`src/rtl/verificador_porta_pkg.sv`:
```
`default_nettype none
// +------------------------------------------------------------------+
// | verificador_porta_pkg : FSM encodings and 2-input truth tables   |
// | Rev 1.0                                                          |
// +------------------------------------------------------------------+
package verificador_porta_pkg;

  typedef enum logic [1:0] {
    ST_IDLE  = 2'd0,
    ST_APPLY = 2'd1,
    ST_DONE  = 2'd2
  } state_t;

  // Indexed by {a,b}: bit 0 is vector 00, bit 3 is vector 11
  localparam logic [3:0] TT_AND  = 4'b1000;
  localparam logic [3:0] TT_OR   = 4'b1110;
  localparam logic [3:0] TT_XOR  = 4'b0110;
  localparam logic [3:0] TT_NAND = 4'b0111;
  localparam logic [3:0] TT_NOR  = 4'b0001;

endpackage
`default_nettype wire

```
`src/rtl/verificador_porta_contador_settle.sv`:
```
`default_nettype none
// +------------------------------------------------------------------+
// | contador_settle : settle-window counter, terminal count flag     |
// | Rev 1.0                                                          |
// +------------------------------------------------------------------+
module contador_settle #(
  parameter int SETTLE_CYCLES = 2
) (
  input  logic clk,
  input  logic rst,
  input  logic clr,
  input  logic en,
  output logic tc
);

  localparam logic [3:0] C_LAST = 4'(SETTLE_CYCLES - 1);

  logic [3:0] r_cnt;

  assign tc = (r_cnt == C_LAST);

  always_ff @(posedge clk) begin
    if (rst || clr) begin
      r_cnt <= 4'd0;
    end else if (en) begin
      // Wraps at the end of each window so the next vector starts fresh
      r_cnt <= tc ? 4'd0 : r_cnt + 4'd1;
    end
  end

endmodule
`default_nettype wire

```
`src/rtl/verificador_porta.sv`:
```
`default_nettype none
// +------------------------------------------------------------------+
// | verificador_porta : sweeps a 2-input gate, checks truth table    |
// | Rev 1.0                                                          |
// +------------------------------------------------------------------+
module verificador_porta
  import verificador_porta_pkg::*;
#(
  parameter logic [3:0] TRUTH_TABLE   = TT_AND,
  parameter int         SETTLE_CYCLES = 2
) (
  input  logic       clk,
  input  logic       rst,
  input  logic       start,
  output logic       a,
  output logic       b,
  input  logic       y,
  output logic       busy,
  output logic       done,
  output logic       pass,
  output logic [2:0] err_count,
  output logic [1:0] first_fail
);

  state_t     r_state;
  state_t     w_state_next;
  logic [1:0] r_idx;
  logic [2:0] r_err;
  logic [1:0] r_first;
  logic       w_tc;
  logic       w_accept;
  logic       w_sample;
  logic       w_mismatch;

  assign w_accept   = start && (r_state != ST_APPLY);
  assign w_sample   = (r_state == ST_APPLY) && w_tc;
  assign w_mismatch = (y != TRUTH_TABLE[r_idx]);

  contador_settle #(
    .SETTLE_CYCLES(SETTLE_CYCLES)
  ) u_contador_settle (
    .clk (clk),
    .rst (rst),
    .clr (w_accept),
    .en  (r_state == ST_APPLY),
    .tc  (w_tc)
  );

  always_ff @(posedge clk) begin
    if (rst) begin
      r_state <= ST_IDLE;
    end else begin
      r_state <= w_state_next;
    end
  end

  always_comb begin
    w_state_next = r_state;
    case (r_state)
      ST_IDLE, ST_DONE: if (start) w_state_next = ST_APPLY;
      ST_APPLY:         if (w_tc && (r_idx == 2'd3)) w_state_next = ST_DONE;
      default:          w_state_next = ST_IDLE;
    endcase
  end

  always_ff @(posedge clk) begin
    if (rst || w_accept) begin
      r_idx   <= 2'd0;
      r_err   <= 3'd0;
      r_first <= 2'd0;
    end else if (w_sample) begin
      if (w_mismatch) begin
        r_err <= r_err + 3'd1;
        if (r_err == 3'd0) r_first <= r_idx;
      end
      // Index parks at 3 so a,b read 11 while in DONE
      if (r_idx != 2'd3) r_idx <= r_idx + 2'd1;
    end
  end

  assign {a, b}     = r_idx;
  assign busy       = (r_state == ST_APPLY);
  assign done       = (r_state == ST_DONE);
  assign pass       = done && (r_err == 3'd0);
  assign err_count  = r_err;
  assign first_fail = r_first;

endmodule
`default_nettype wire

```
`config.mk`:
```
export PLATFORM = asap7
export DESIGN_NAME = verificador_porta
export DESIGN_NICKNAME = d
export VERILOG_FILES = /design/src/rtl/verificador_porta_pkg.sv /design/src/rtl/verificador_porta_contador_settle.sv /design/src/rtl/verificador_porta.sv
export SDC_FILE = /design/constraint.sdc
export NUM_CORES = 1
export LEC_CHECK = 0
export ABC_CLOCK_PERIOD_IN_PS = 350
export BUFFER_PORTS_ARGS = -buffer_cell BUFx2_ASAP7_75t_R
export CAP_MARGIN = 5
export CORE_MARGIN = 3
export CORE_UTILIZATION = 53
export CORNER = BC
export DETAILED_ROUTE_END_ITERATION = 8
export PLACE_DENSITY = 0.77
export SYNTH_ARGS = -nofsm -noshare
export SYNTH_HDL_FRONTEND = slang
export SYNTH_SLANG_ARGS = --single-unit
```
`constraint.sdc`:
```
# times in ps, capacitances in fF
create_clock -name clk -period 350 [get_ports clk]
set_input_delay 17.5 -clock clk [delete_from_list [all_inputs] [get_ports clk]]
set_output_delay 17.5 -clock clk [all_outputs]
set_load 3 [all_outputs]
```
`asap7_excerpts/config.mk`:
```
# From asap7/config.mk (excerpt)
# The design's config.mk overrides what is set with ?=.
export DONT_USE_CELLS          = *x1p*_ASAP7* *xp*_ASAP7*
export DONT_USE_CELLS          += SDF* ICG*
export PLACE_DENSITY ?= 0.60
export MIN_ROUTING_LAYER       ?= M2
export MIN_CLK_ROUTING_LAYER   ?= M4
export MAX_ROUTING_LAYER       ?= M7
```
`asap7_excerpts/tech.lef`:
```
# From asap7/lef/asap7_tech_1x_201209.lef (excerpt)
LAYER M2
  TYPE ROUTING ;
  DIRECTION HORIZONTAL ;
  WIDTH 0.018 ;
  PITCH 0.045 0.036 ;
END M2
LAYER M3
  TYPE ROUTING ;
  DIRECTION VERTICAL ;
  PITCH 0.036 ;
  WIDTH 0.018 ;
END M3
LAYER M4
  TYPE ROUTING ;
  DIRECTION HORIZONTAL ;
  PITCH 0.048 ;
  WIDTH 0.024 ;
END M4
LAYER M5
  TYPE ROUTING ;
  DIRECTION VERTICAL ;
  PITCH 0.048 ;
  WIDTH 0.024 ;
END M5
LAYER M6
  TYPE ROUTING ;
  DIRECTION HORIZONTAL ;
  PITCH 0.064 ;
  WIDTH 0.032 ;
END M6
LAYER M7
  TYPE ROUTING ;
  DIRECTION VERTICAL ;
  PITCH 0.064 ;
  WIDTH 0.032 ;
  TYPE ROUTING ;
  DIRECTION VERTICAL ;
END M7
# From asap7/lef/asap7sc7p5t_28_R_1x_220121a.lef (excerpt)
SITE asap7sc7p5t
  CLASS CORE ;
  SIZE 0.054 BY 0.270 ;
END asap7sc7p5t
```
`asap7_excerpts/setRC.tcl`:
```
# From asap7/setRC.tcl (excerpt)
# kohm/um and fF/um, for estimates until the routed wires are extracted.
set_layer_rc -layer M2 -resistance 4.62311E-02 -capacitance 1.84542E-01
set_layer_rc -layer M3 -resistance 3.63251E-02 -capacitance 1.53955E-01
set_layer_rc -layer M4 -resistance 2.03083E-02 -capacitance 1.89434E-01
set_layer_rc -layer M5 -resistance 1.93005E-02 -capacitance 1.71593E-01
set_layer_rc -layer M6 -resistance 1.18619E-02 -capacitance 1.76146E-01
set_layer_rc -layer M7 -resistance 1.25311E-02 -capacitance 1.47030E-01
set_wire_rc -signal -resistance 3.23151E-02 -capacitance 1.73323E-01
set_wire_rc -clock -resistance 5.13971E-02 -capacitance 1.44549E-01
```
`asap7_excerpts/cells.lib`:
```
/* An excerpt, not the whole library; the values are those that the flow read. It holds, for a
   selection of cell families, the type with the most total area after synthesis of the first run.
   It also covers part of the worst setup path after layout of the first run. Some of that path's
   arcs have their delay table, with only the index points near the path's slews and loads. Units
   and nominal conditions, the same in each file, are given once. Everything else is left out. */
/* asap7/lib/NLDM/asap7sc7p5t_AO_RVT_FF_nldm_211120.lib.gz */
library (asap7sc7p5t_AO_RVT_FF_nldm_211120) {
  delay_model : table_lookup;
  capacitive_load_unit (1,ff);
  leakage_power_unit : "1pW";
  time_unit : "1ps";
  voltage_unit : "1V";
  nom_temperature : 0;
  nom_voltage : 0.77;
  operating_conditions (PVT_0P77V_0C) {
    process : 1;
    temperature : 0;
    voltage : 0.77;
  }
  cell (AO31x2_ASAP7_75t_R) {
    area : 0.23328;
    leakage_power () {
      value : 141.733;
    }
    pin (Y) {
      direction : output;
      function : "(A1 * A2 * A3) + (B)";
    }
    pin (A1) {
      direction : input;
      capacitance : 1.23661;
    }
    pin (A2) {
      direction : input;
      capacitance : 1.15767;
    }
    pin (A3) {
      direction : input;
      capacitance : 1.1476;
    }
    pin (B) {
      direction : input;
      capacitance : 0.995971;
    }
  }
}
/* asap7/lib/NLDM/asap7sc7p5t_INVBUF_RVT_FF_nldm_220122.lib.gz */
library (asap7sc7p5t_INVBUF_RVT_FF_nldm_211120) {
  lu_table_template (delay_template_7x7_x1) {
    variable_1 : input_net_transition;
    variable_2 : total_output_net_capacitance;
  }
  cell (BUFx2_ASAP7_75t_R) {
    area : 0.0729;
    pin (Y) {
      direction : output;
      function : "A";
      timing () {
        related_pin : "A";
        timing_sense : positive_unate;
        timing_type : combinational;
        cell_fall (delay_template_7x7_x1) {
          index_1 ("20, 40");
          index_2 ("1.44, 2.88, 5.76");
          values ( \
            "18.1586, 20.3794, 24.1683", \
            "22.9131, 25.2633, 29.1814" \
          );
        }
      }
    }
    pin (A) {
      direction : input;
      capacitance : 0.577042;
    }
  }
  cell (INVx1_ASAP7_75t_R) {
    area : 0.04374;
    leakage_power () {
      value : 32.6162;
    }
    pin (Y) {
      direction : output;
      function : "!A";
      timing () {
        related_pin : "A";
        timing_sense : negative_unate;
        timing_type : combinational;
        cell_fall (delay_template_7x7_x1) {
          index_1 ("20, 40");
          index_2 ("1.44, 2.88, 5.76");
          values ( \
            "10.1602, 14.3589, 21.2492", \
            "13.0167, 18.6943, 27.2499" \
          );
        }
      }
    }
    pin (A) {
      direction : input;
      capacitance : 0.683716;
    }
  }
}
/* asap7/lib/NLDM/asap7sc7p5t_SIMPLE_RVT_FF_nldm_211120.lib.gz */
library (asap7sc7p5t_SIMPLE_RVT_FF_nldm_250407) {
  lu_table_template (delay_template_7x7) {
    variable_1 : input_net_transition;
    variable_2 : total_output_net_capacitance;
  }
  cell (AND2x2_ASAP7_75t_R) {
    area : 0.08748;
    cell_leakage_power : 91.3895;
    leakage_power () {
      value : 91.3895;
    }
    pin (Y) {
      direction : output;
      function : "(A * B)";
    }
    pin (A) {
      direction : input;
      capacitance : 0.565527;
    }
    pin (B) {
      direction : input;
      capacitance : 0.577011;
    }
  }
  cell (NAND2x1_ASAP7_75t_R) {
    area : 0.08748;
    pin (Y) {
      direction : output;
      function : "(!A) + (!B)";
      timing () {
        related_pin : "B";
        timing_sense : negative_unate;
        timing_type : combinational;
        cell_rise (delay_template_7x7) {
          index_1 ("20, 40");
          index_2 ("1.44, 2.88");
          values ( \
            "12.84, 17.2648", \
            "16.99, 22.7989" \
          );
        }
      }
    }
    pin (A) {
      direction : input;
      capacitance : 1.07898;
    }
    pin (B) {
      direction : input;
      capacitance : 1.08055;
    }
  }
}
/* asap7/lib/NLDM/asap7sc7p5t_SEQ_RVT_FF_nldm_220123.lib */
library (asap7sc7p5t_SEQ_RVT_FF_nldm_220123) {
  lu_table_template (delay_template_7x7) {
    variable_1 : input_net_transition;
    variable_2 : total_output_net_capacitance;
  }
  cell (DFFHQNx1_ASAP7_75t_R) {
    area : 0.2916;
    leakage_power () {
      value : 150.698;
    }
    pin (QN) {
      direction : output;
      function : "IQN";
      timing () {
        related_pin : "CLK";
        timing_sense : non_unate;
        timing_type : rising_edge;
        cell_rise (delay_template_7x7) {
          index_1 ("10, 20, 40");
          index_2 ("2.88, 5.76, 11.52");
          values ( \
            "44.0722, 53.2093, 69.1807", \
            "46.6707, 55.7888, 71.7458", \
            "50.3807, 59.4977, 75.4545" \
          );
        }
      }
    }
    pin (CLK) {
      direction : input;
      capacitance : 0.52201;
    }
    pin (D) {
      direction : input;
      capacitance : 0.62135;
    }
    ff (IQN,IQNN) {
      clocked_on : "CLK";
      next_state : "!D";
    }
  }
}
```
-- Yosys cells after proc, flatten, opt, wreduce, memory -nomap -nowiden
Cells that the tools add are included.
- reductions and logical operators: 12
- mux-type cells: 6
- equal/unequal tests: 9
- magnitude comparators: 1
- $add $sub $neg: 3
- operator list (kind ; number):
    AND reduction 2 bit ; 3
    adder 4 x 1 -> 4 bit, second input constant ; 1
    equality test 2 bit, second input constant ; 2
    equality test 4 x 1 -> 1 bit, second input constant ; 1
    logical AND 1 bit ; 4
    2-to-1 mux 2 bit ; 2
    2-to-1 mux 4 bit ; 1
    inequality test 2 x 1 -> 1 bit, second input constant ; 2
    inequality test 2 bit, second input constant ; 2
    one-hot mux 2 bit (2 select lines) ; 1
    adder 3 x 1 -> 3 bit, second input constant ; 1
    logical NOT 3 bit ; 1
    less-than comparator 2 x 3 -> 1 bit, second input constant ; 1
    AND reduction 3 bit ; 1
    adder 2 x 1 -> 2 bit, second input constant ; 1
    binary-select mux 1 bit (select 2 bit) ; 1
    equality test 2 x 1 -> 1 bit, second input constant ; 1
    logical NOT 2 bit ; 1
    OR reduction 2 bit ; 1
    logical OR 1 bit ; 1
    2-to-1 mux 1 bit ; 1
    inequality test 1 bit ; 1
- bits of input ports: 4
- flip-flop bits (word level): 13
- output and inout bits: 10
- word-level logic and storage cells: 36

-- Depth between registers and ports, before layout
Gate-level depths: netlist of the first run.
- depth after elaboration: 4
- depth in mapped cells: 5
- depth with buffers taken out: 5

-- By module
From an unflattened synthesis of the first run, not the netlist that was laid out.
- cell total of the unflattened synthesis: 81
- area total of the unflattened synthesis: 10.293 sq um
- modules (own cells, without submodules) (module ; instances ; seq. area each (sq um) ; area an instance (sq um) ; cells each):
    verificador_porta ; 1 ; 2.624 ; 7.028 ; 58
    contador_settle ; 1 ; 1.166 ; 3.266 ; 23

-- Least setup slack after synthesis of the first run
OpenSTA, ideal clock, no wires.
- path kind: register to register
- start point: register u_contador_settle.r_cnt[2]
- end point: register r_first[0] (netlist: first_fail[0])
- path buffers: 0
- slack: 183.8 ps
- stages on the path, launching flop included: 5
- arrival: 151.0 ps
- cell sequence: DFFHQNx1 AND2x2 AND5x2 AND5x1 OA211x2
- cells in the longest elaborated chain, start to end: 3
- ends and longest elaborated chain (element ; line ; text):
    from (decl) ; verificador_porta_contador_settle.sv:18 ; logic [3:0] r_cnt;
    from (signal assigned) ; verificador_porta_contador_settle.sv:27 ; r_cnt <= tc ? 4'd0 : r_cnt + 4'd1;
    equality test 4 x 1 -> 1 bit ; verificador_porta_contador_settle.sv:20 ; assign tc = (r_cnt == C_LAST);
    logical AND 1 bit ; verificador_porta.sv:36 ; assign w_sample = (r_state == ST_APPLY) && w_tc;
    AND reduction 3 bit (no line) ; -- ;
    to (signal assigned) ; verificador_porta.sv:74 ; if (r_err == 3'd0) r_first <= r_idx;
    to (decl) ; verificador_porta.sv:29 ; logic [1:0] r_first;
Every way passes these cells.
A chain may end at the register's enable or synchronous reset.

-- Worst setup path in the final report of the first run
- start point: register r_state[0]
- end point: output busy
- cells in the longest elaborated chain, start to end: 1
- ends and longest elaborated chain (element ; line ; text):
    from (decl) ; verificador_porta.sv:25 ; state_t r_state;
    from (signal assigned) ; verificador_porta.sv:53 ; r_state <= w_state_next;
    equality test 2 x 1 -> 1 bit ; verificador_porta.sv:82 ; assign busy = (r_state == ST_APPLY);
    to (decl) ; verificador_porta.sv:18 ; output logic busy,
Every way passes these cells.

-- The excerpt's cells in the synthesized netlist of the first run
- instances and area (cell type ; number ; total area (sq um)):
    DFFHQNx1 ; 13 ; 3.791
    AO31x2 ; 2 ; 0.467
    AND2x2 ; 5 ; 0.437
    INVx1 ; 10 ; 0.437
    NAND2x1 ; 2 ; 0.175
    BUFx2 ; 2 ; 0.146
    types not in the excerpt (21) ; 40 ; 4.520
    total ; 74 ; 9.973

-- Worst setup path after layout of the first run, arc by arc
Extracted parasitics: loads include the wires, and delays are computed at the effective capacitance, not at the whole load.
- path kind: register to output
- clock arrival at the launching flip-flop: 30.1 ps
- arc by arc (cell type ; arc ; transitions ; wire delay to the input (ps) ; slew at the input (ps) ; fanout ; output load (fF) ; cell delay (ps)):
    DFFHQNx1 ; CLK to QN ; rise to rise ; 0.0 ; 17.0 ; 6 ; 4.76 ; 51.7
    INVx1 ; A to Y ; rise to fall ; 0.2 ; 37.9 ; 3 ; 2.78 ; 17.7
    NAND2x1 ; B to Y ; fall to rise ; 0.2 ; 22.5 ; 3 ; 2.77 ; 17.5
    INVx1 ; A to Y ; rise to fall ; 0.2 ; 25.8 ; 4 ; 3.86 ; 18.0
    BUFx2 ; A to Y ; fall to fall ; 0.3 ; 24.9 ; 1 ; 3.30 ; 22.0
- arrival: 158.2 ps
- required time: 332.5 ps
- slack: 174.3 ps

==> results of run 1 <==
cells in the final DEF, fill, tap and decap left out:
cell	netlist	routed
OR3x1	3	3
OR5x1	3	3
NOR2x1	3	3
INVx2	2	2
XOR2x2	2	2
XNOR2x2	2	2
OR4x2	2	2
AO21x1	2	2
BUFx2	2	18
NAND2x1	2	2
DFFHQNx1	13	13
OR4x1	3	3
AOI21x1	1	1
AND4x1	1	1
AOI22x1	1	1
AND5x2	1	1
OA211x2	3	3
AND4x2	1	1
NAND2x2	1	1
INVx1	10	10
AND5x1	1	1
AO31x2	2	2
OA33x2	1	1
OR2x2	1	1
AND3x1	4	4
AND2x2	5	5
OA21x2	2	2
cells by family after synthesis:
kind of cell    Yosys count  share of synthesized area (%)
simple gates             31                           32.5
buf+inv                  14                           7.02
flops                    13                           38.0
compound gates           12                           16.1
xor+xnor                  4                           6.43
critical path: stages (launching register included):
cell,delay (ps)
DFFHQNx1,52
INVx1,18
NAND2x1,18
INVx1,18
BUFx2,22
through the flow:
step,instance area [µm²],instances
floorplan,9.97,74
CTS,12.0,120
global route,12.0,120
finish,12.0,120
global placement,11.6,115
detailed placement,11.6,115
power groups by stage:
stage,sequential (µW),combinational [µW],clock (µW)
floorplan,60.2,8.05,0
global placement,60.5,10.3,0
detailed placement,60.5,10.3,0
CTS,58.4,10.7,34.0
global route,58.4,11.0,35.9
finish,58.4,10.6,33.4
what timing repair did:
| action | 4_1_cts | 5_1_grt |
|---|---|---|
| hold buffers | 1 | 0 |
| endpoints found under the hold margin | 2 | 0 |
| setup buffers | 0 | 0 |
layout make-up:
| class | instances | area, µm² |
|---|---|---|
| Inverter | 12 | 0.554 |
| Tap cell | 30 | 0.875 |
| Multi-Input combinational cell | 47 | 5.48 |
| Fill cell | 92 | 5.26 |
| Clock buffer | 4 | 0.292 |
| Sequential cell | 13 | 3.79 |
| Timing Repair Buffer | 14 | 1.02 |
state kept, by name (all words and copies together), names as in the netlist:
register	count
r_idx	2
err_count	3
r_state	2
first_fail	2
u_contador_settle.r_cnt	4
path summary, 6_finish.rpt:
kind                   endpoint  slack [ps]                       start  cells after the start
setup reg to reg  first_fail[1]         183  u_contador_settle.r_cnt[0]                      4
setup / recovery           busy         174                  r_state[0]                      4
hold reg to reg      r_state[1]          51                    r_idx[1]                      2
hold / removal       r_state[0]           2                       start                      3
per-layer routing:
metal / track usage [%] / vias up
M3: 4.29 / 26
M4: 1.18 / 10
M1: - / 296
M7: 0 / -
M6: 0 / 0
M5: 1.42 / 0
M2: 4.05 / 363
==> results.json, run 1 <==
{
  "die_w_um": 10.3,
  "top_layer_used": "M5",
  "post_cts_resized": 0,
  "finClkSkew_ps": 1.65,
  "p_leak_uw": 0.00739,
  "vias_per_cell": 5.79,
  "netlist_area_um2": 9.97,
  "synth_cell_types": 27,
  "finalCriticalPeriod_ps": 176,
  "place_worst_setup_slack_ps": 180,
  "hold_viol_final": 0,
  "htreeDepth": 1,
  "grt_pass1_wl_um": 303,
  "num_io_pins": 14,
  "port_buffers": 13,
  "cts-root-buf": "BUFx2",
  "hold_ws_ps": 2.35,
  "slew-limit-headroom_pct": 83.8,
  "drv_slew": 0,
  "yosys_warnings": 1,
  "clk_latency_ps": 30,
  "coreArea_um2": 17.3,
  "synth_top_cell_by_area": "DFFHQNx1",
  "cp_max_fo": 6,
  "status": "complete, no violations",
  "gp_congestion": 0.498,
  "start_kind": "flip-flop",
  "wl_m4_um": 14,
  "finalSetupViolCount": 0,
  "max_cap_violations": 0,
  "syn_inst": 74,
  "wl_um": 197,
  "p_sw_uw": 25.8,
  "dr_total_vias": 695,
  "worstPathArrival_ps": 158,
  "drive_above_1_share_pct": 47.8,
  "fin_crit_sh_pct": 50.2,
  "hold_path_class": "input port to flip-flop",
  "final.setup.tns_ps": 0,
  "fp.dieArea_um2": 107,
  "worst_slack_ps": 174,
  "grt_max_degree": 12,
  "yosysTopAreaCellShare_pct": 38.0,
  "drc": 0,
  "post-route-util_pct": 69.5,
  "fin_nets": 95,
  "ys_seq_area_share_pct": 38.0,
  "synth_fp_nets": 78,
  "tritoncts": "done",
  "die_h_um": 10.3,
  "p_int_uw": 76.7,
  "rsz0062_at_grt": "false",
  "clk_pin_slew_ps": 17,
  "ys.flop_type": "DFFHQNx1",
  "clockBufferDepth": 2,
  "wirelength_m2_um": 73,
  "pwr-share-comb_pct": 10.3,
  "fmax_mhz": 5690,
  "end_kind": "primary output",
  "critPathRequiredTime_ps": 333,
  "grt_pass1_vias": 676,
  "postSynth.asyncResetShare_pct": 0,
  "netlist_top_cells_count": "13 x DFFHQNx1, 10 x INVx1, 5 x AND2x2",
  "worst_pin_slew_ps": 51.9,
  "firstDrtPassIters": 2,
  "syn_to_final_growth_pct": 20.5,
  "seq_power_share_pct": 57.1,
  "start_util_pct": 57.7,
  "routed-wl-m3_um": 96,
  "rows": 15,
  "dp_hpwl_um": 158,
  "n_antenna_cell": 0,
  "syn_area_per_cell_um2": 0.135,
  "crit_type": "flip-flop to primary output",
  "cts_made_buffers": 3,
  "postRouteAntennaNets": 0,
  "p_total_uw": 102,
  "synth_area_leaders": "DFFHQNx1 38%, AO31x2 4.7%, AND2x2 4.4%",
  "vdd_drop_max_mv": 2.70,
  "synth.most_common_cell": "DFFHQNx1",
  "track_usage_pct": 2.23,
  "yosys_register_bits": 13,
  "wl_per_cell_um": 1.64,
  "p_per_area_nw_per_um2": 8530,
  "grt_remaining_overflow": 0,
  "drt_iter0_drc": 11,
  "clkPwrFrac_pct": 32.6,
  "swShare_pct": 25.1,
  "cts.sinks": 13
}
Note: power is estimated with default switching activity, not from simulation.
==> run 2, diff against run 1 <==
Settings changed: ABC_AREA set to 1, ABC_CLOCK_PERIOD_IN_PS 350 to 160, CORE_UTILIZATION 53 to 49, PLACE_DENSITY 0.77 to 0.75.
Clock period 350 ps to 160 ps, I/O delays scaled along.
==> results.json, run 2 <==
{
  "fp.dieArea_um2": 113,
  "gp_congestion": 0.455,
  "synth_fp_nets": 86,
  "drc": 0,
  "routed-wl-m3_um": 79,
  "status": "complete, no violations",
  "syn_to_final_growth_pct": 29.7,
  "pwr-share-comb_pct": 14.6,
  "netlist_top_cells_count": "13 x DFFHQNx1, 10 x INVx1, 10 x NAND2x1",
  "clkPwrFrac_pct": 31.3,
  "finalSetupViolCount": 0,
  "cts-root-buf": "BUFx2",
  "clk_latency_ps": 31,
  "layout_commonest_cell": "BUFx2",
  "fmax_mhz": 6520,
  "die_w_um": 10.6,
  "drv_slew": 0,
  "dp_hpwl_um": 158,
  "hold_path_class": "input port to flip-flop",
  "wl_um": 189,
  "cts_made_buffers": 3,
  "synth_area_leaders": "DFFHQNx1 36%, NAND2x1 8.4%, AOI21x1 7.8%",
  "postSynth.asyncResetShare_pct": 0,
  "grt_remaining_overflow": 0,
  "largest_register_ffs": 4,
  "hold_viol_final": 0,
  "netlist_area_um2": 10.5,
  "yosys_warnings": 1,
  "wl_per_cell_um": 1.33,
  "synth.most_common_cell": "DFFHQNx1",
  "num_io_pins": 14,
  "firstDrtPassIters": 2,
  "cts.sinks": 13,
  "n_antenna_cell": 0,
  "p_per_area_nw_per_um2": 17200,
  "coreArea_um2": 19.8,
  "start_util_pct": 52.8,
  "worstPathArrival_ps": 145,
  "wl_m4_um": 10,
  "p_leak_uw": 0.00885,
  "vdd_drop_max_mv": 5.05,
  "synth_top_cell_by_area": "DFFHQNx1",
  "max_cap_violations": 0,
  "drive_above_1_share_pct": 44.5,
  "grt_pass1_wl_um": 317,
  "synth_cell_types": 24,
  "dr_total_vias": 726,
  "end_kind": "primary output",
  "postRouteAntennaNets": 0,
  "swShare_pct": 26.6,
  "syn_area_per_cell_um2": 0.128,
  "regMostFlops": "u_contador_settle.r_cnt",
  "final_area_um2": 13.6,
  "fin_nets": 115,
  "syn_inst": 82,
  "htreeDepth": 1,
  "worst_pin_slew_ps": 40.1,
  "ys.flop_type": "DFFHQNx1",
  "start_kind": "flip-flop",
  "wirelength_m2_um": 86,
  "finClkSkew_ps": 2.03,
  "p_sw_uw": 62.2,
  "grt_max_degree": 8,
  "rsz0062_at_grt": "false",
  "cp_max_fo": 5,
  "track_usage_pct": 2.24,
  "final.setup.tns_ps": 0,
  "tritoncts": "done",
  "slew-limit-headroom_pct": 87.5,
  "fin_crit_sh_pct": 95.8,
  "vias_per_cell": 5.11,
  "clockBufferDepth": 2,
  "clk_pin_slew_ps": 18,
  "rows": 16,
  "final_cell_mix": "21 x BUFx2, 12 x DFFHQNx1, 10 x INVx1, 10 x NAND2x1",
  "finalCriticalPeriod_ps": 153,
  "crit_type": "flip-flop to primary output",
  "placed_area_um2": 13.0,
  "p_int_uw": 171,
  "drt_iter0_drc": 2,
  "post-cts-setup-buffers": 0,
  "seq_power_share_pct": 54.1,
  "port_buffers": 13,
  "top_layer_used": "M5",
  "grt_pass1_vias": 712,
  "die_h_um": 10.6,
  "yosys_register_bits": 13,
  "critPathRequiredTime_ps": 152,
  "yosysTopAreaCellShare_pct": 36.2,
  "ys_seq_area_share_pct": 36.2
}
[run 2: layer usage]
metal  up-vias  track usage [%]
M1         315                -
M2         379             4.73
M3          21             3.76
M4          11             1.25
M5           0             1.27
M6           0                0
M7           -                0
[run 2: path summary, 6_finish.rpt]
check,start,endpoint,slack [ps],cells past startpoint
hold reg to reg,first_fail[0],first_fail[0],44,3
hold / removal,start,r_state[0],5,4
setup / recovery,err_count[0],pass,7,3
setup reg to reg,r_state[0],err_count[0],11,7
[run 2: logic make-up (layout without fill, tap and decap cells)]
logic type | Yosys count | count (layout) | share of synthesized area, %
XOR/XNOR | 3 | 3 | 4.60
buffers and inverters | 15 | 43 | 8.22
flip-flops | 13 | 13 | 36.2
AO/OA/AOI/OAI | 18 | 18 | 18.5
AND/OR/NAND/NOR | 33 | 33 | 32.5
[run 2: final cells by class]
type                       instances  area, µm²
clock buffer                       4      0.292
tap                               32      0.933
fill                             124       6.25
timing repair buffer              25       1.94
multi-input combinational         54       5.83
inverter                          14      0.773
sequential                        13       3.81
[run 2: power groups by stage]
stage	sequential, µW	combinational [µW]	clock, µW
CTS	126	34.3	74.7
global route	126	35.7	79.8
finish	126	34.1	73.1
floorplan	131	24.0	0
global placement	131	32.5	0
detailed placement	131	32.6	0
[run 2: worst max-delay path, cell delays in order, from the launching register on]
cell      delay (ps)
DFFHQNx2          50
AND3x2            31
AND2x2            16
BUFx2             16
[run 2: what timing repair did]
item / in CTS / in global routing
endpoints found under the setup margin: 1 / 1
hold endpoints to repair: 2 / 0
hold buffers: 4 / 0
gates cloned: 0 / 0
gates resized for setup: 1 / 1
[run 2: stage by stage]
step	util (%)	total power [µW]	hold slack, ps	setup slack [ps]	std cells
after CTS	68.4	235	3.41	1.99	142
after global routing	68.5	242	4.12	1.60	142
after global placement	65.4	163	18.2	7.20	134
final	68.5	234	4.67	6.68	142
after floorplan	-	155	2.73	2.86	82
after detailed placement	65.4	163	18.3	5.74	134
==> run 3, diff against run 2 <==
==> constraint.sdc (replaced) <==
# times in ps, capacitances in fF
create_clock -name clk -period 160 [get_ports clk]
set_input_delay 32 -clock clk [delete_from_list [all_inputs] [get_ports clk]]
set_output_delay 32 -clock clk [all_outputs]
set_load 3 [all_outputs]
==> results.json, run 3 (synthesis results as in run 2) <==
{
  "status": "complete, but fails checks",
  "violations": "setup timing",
  "dp_hpwl_um": 162,
  "clk_pin_slew_ps": 19,
  "post-route-util_pct": 71.3,
  "track_usage_pct": 2.17,
  "worstPathArrival_ps": 129,
  "pwr-share-comb_pct": 16.3,
  "seq_power_share_pct": 52.6,
  "port_buffers": 13,
  "hold_ws_ps": 6.69,
  "postRouteAntennaNets": 0,
  "place_worst_setup_slack_ps": 6.61,
  "final.setup.tns_ps": -1.44,
  "htreeDepth": 1,
  "cts_made_buffers": 3,
  "cts.sinks": 13,
  "p_per_area_nw_per_um2": 16900,
  "finalCriticalPeriod_ps": 161,
  "hold_buffers": 0,
  "tritoncts": "done",
  "p_leak_uw": 0.00973,
  "syn_to_final_growth_pct": 35.1,
  "swShare_pct": 27.0,
  "vdd_drop_max_mv": 5.26,
  "grt_pass1_wl_um": 311,
  "hold_path_class": "input port to flip-flop",
  "max_stage_delay_ps": 48,
  "die_w_um": 10.6,
  "end_kind": "primary output",
  "max_cap_violations": 0,
  "slowest_stage": "DFFHQNx1",
  "fp.dieArea_um2": 113,
  "firstDrtPassIters": 2,
  "rr_worst_depth": 7,
  "drive_above_1_share_pct": 46.0,
  "hold_viol_final": 0,
  "n_antenna_cell": 0,
  "fmax_mhz": 6190,
  "fin_nets": 118,
  "critPathRequiredTime_ps": 128,
  "drv_slew": 0,
  "finalSetupViolCount": 1,
  "finClkSkew_ps": 2.41,
  "worst_slack_ps": -1.44,
  "drt_iter0_drc": 7,
  "p_sw_uw": 64.5,
  "worstPathCellList": "INVx4 > NAND2x2 > INVx6 > BUFx6f",
  "rsz0062_at_grt": "true",
  "wl_per_cell_um": 1.31,
  "worst_pin_slew_ps": 41.2,
  "rows": 16,
  "gp_congestion": 0.460,
  "register_area_um2": 3.79,
  "coreArea_um2": 19.8,
  "die_h_um": 10.6,
  "p_int_uw": 175,
  "largest_register_ffs": 4,
  "grt_max_degree": 8,
  "dr_total_vias": 731,
  "fillCellCount": 120,
  "cp_max_fo": 4,
  "p_total_uw": 239,
  "clockBufferDepth": 2,
  "num_io_pins": 14,
  "crit_type": "flip-flop to primary output",
  "holdPathStages": 2,
  "wl_um": 190,
  "drc": 0,
  "grt_pass1_vias": 683,
  "final_cell_mix": "15 x BUFx2, 15 x BUFx3, 13 x DFFHQNx1",
  "start_util_pct": 52.8,
  "slew-limit-headroom_pct": 87.1,
  "cts-root-buf": "BUFx2",
  "multi_input_area_um2": 5.95,
  "clk_latency_ps": 31,
  "fin_crit_sh_pct": 101,
  "vias_per_cell": 5.04,
  "start_kind": "flip-flop",
  "regMostFlops": "u_contador_settle.r_cnt",
  "clkPwrFrac_pct": 31.1,
  "grt_remaining_overflow": 0
}
run 3: worst max-delay path, delay by kind of cell (launching register included):
| kind | cells | cell delay (ps) |
|---|---|---|
| flip-flops | 1 | 48 |
| AND/OR/NAND/NOR | 1 | 18 |
| buffers and inverters | 3 | 31 |
run 3: through the flow:
stage	cells	cell area [µm²]
floorplan	82	10.5
global placement	136	13.1
detailed placement	136	13.1
CTS	144	14.0
global route	145	14.1
finish	145	14.1
run 3: path summary, 6_finish.rpt:
| path | startpoint | end | slack, ps |
|---|---|---|---|
| max | r_state[0] | busy | -1 |
| min | rst | r_state[1] | 7 |
| max reg2reg | r_state[0] | u_contador_settle.r_cnt[3] | 7 |
| min reg2reg | first_fail[0] | first_fail[0] | 44 |
run 3: routing by layer:
layer  global-route usage, %  up-vias  wire [µm]
M7                         0        -          0
M6                         0        0          0
M5                     0.615        0          6
M4                      1.08       10         13
M3                      4.06       23         89
M2                      4.76      377         81
M1                         -      321          -
run 3: what timing repair did:
item	4_1_cts	5_1_grt
pin swaps	1	1
endpoints found under the setup margin	2	4
resized for setup	6	2
setup buffers	4	1
run 3: cell type report:
class,instances,share of cell area [%]
Tap cell,32,6.60
Inverter,14,5.46
Timing Repair Buffer,28,17.0
Sequential cell,13,26.8
Multi-Input combinational cell,54,42.1
Clock buffer,4,2.06
run 3: power by group through the flow:
stage	clock (µW)	sequential [µW]	combinational (µW)
4_1_cts	74.7	126	37.9
5_1_grt	78.2	126	40.6
3_5_place_dp	0	131	33.2
2_1_floorplan	0	131	24.0
6_report	74.5	126	38.9
3_3_place_gp	0	131	33.0
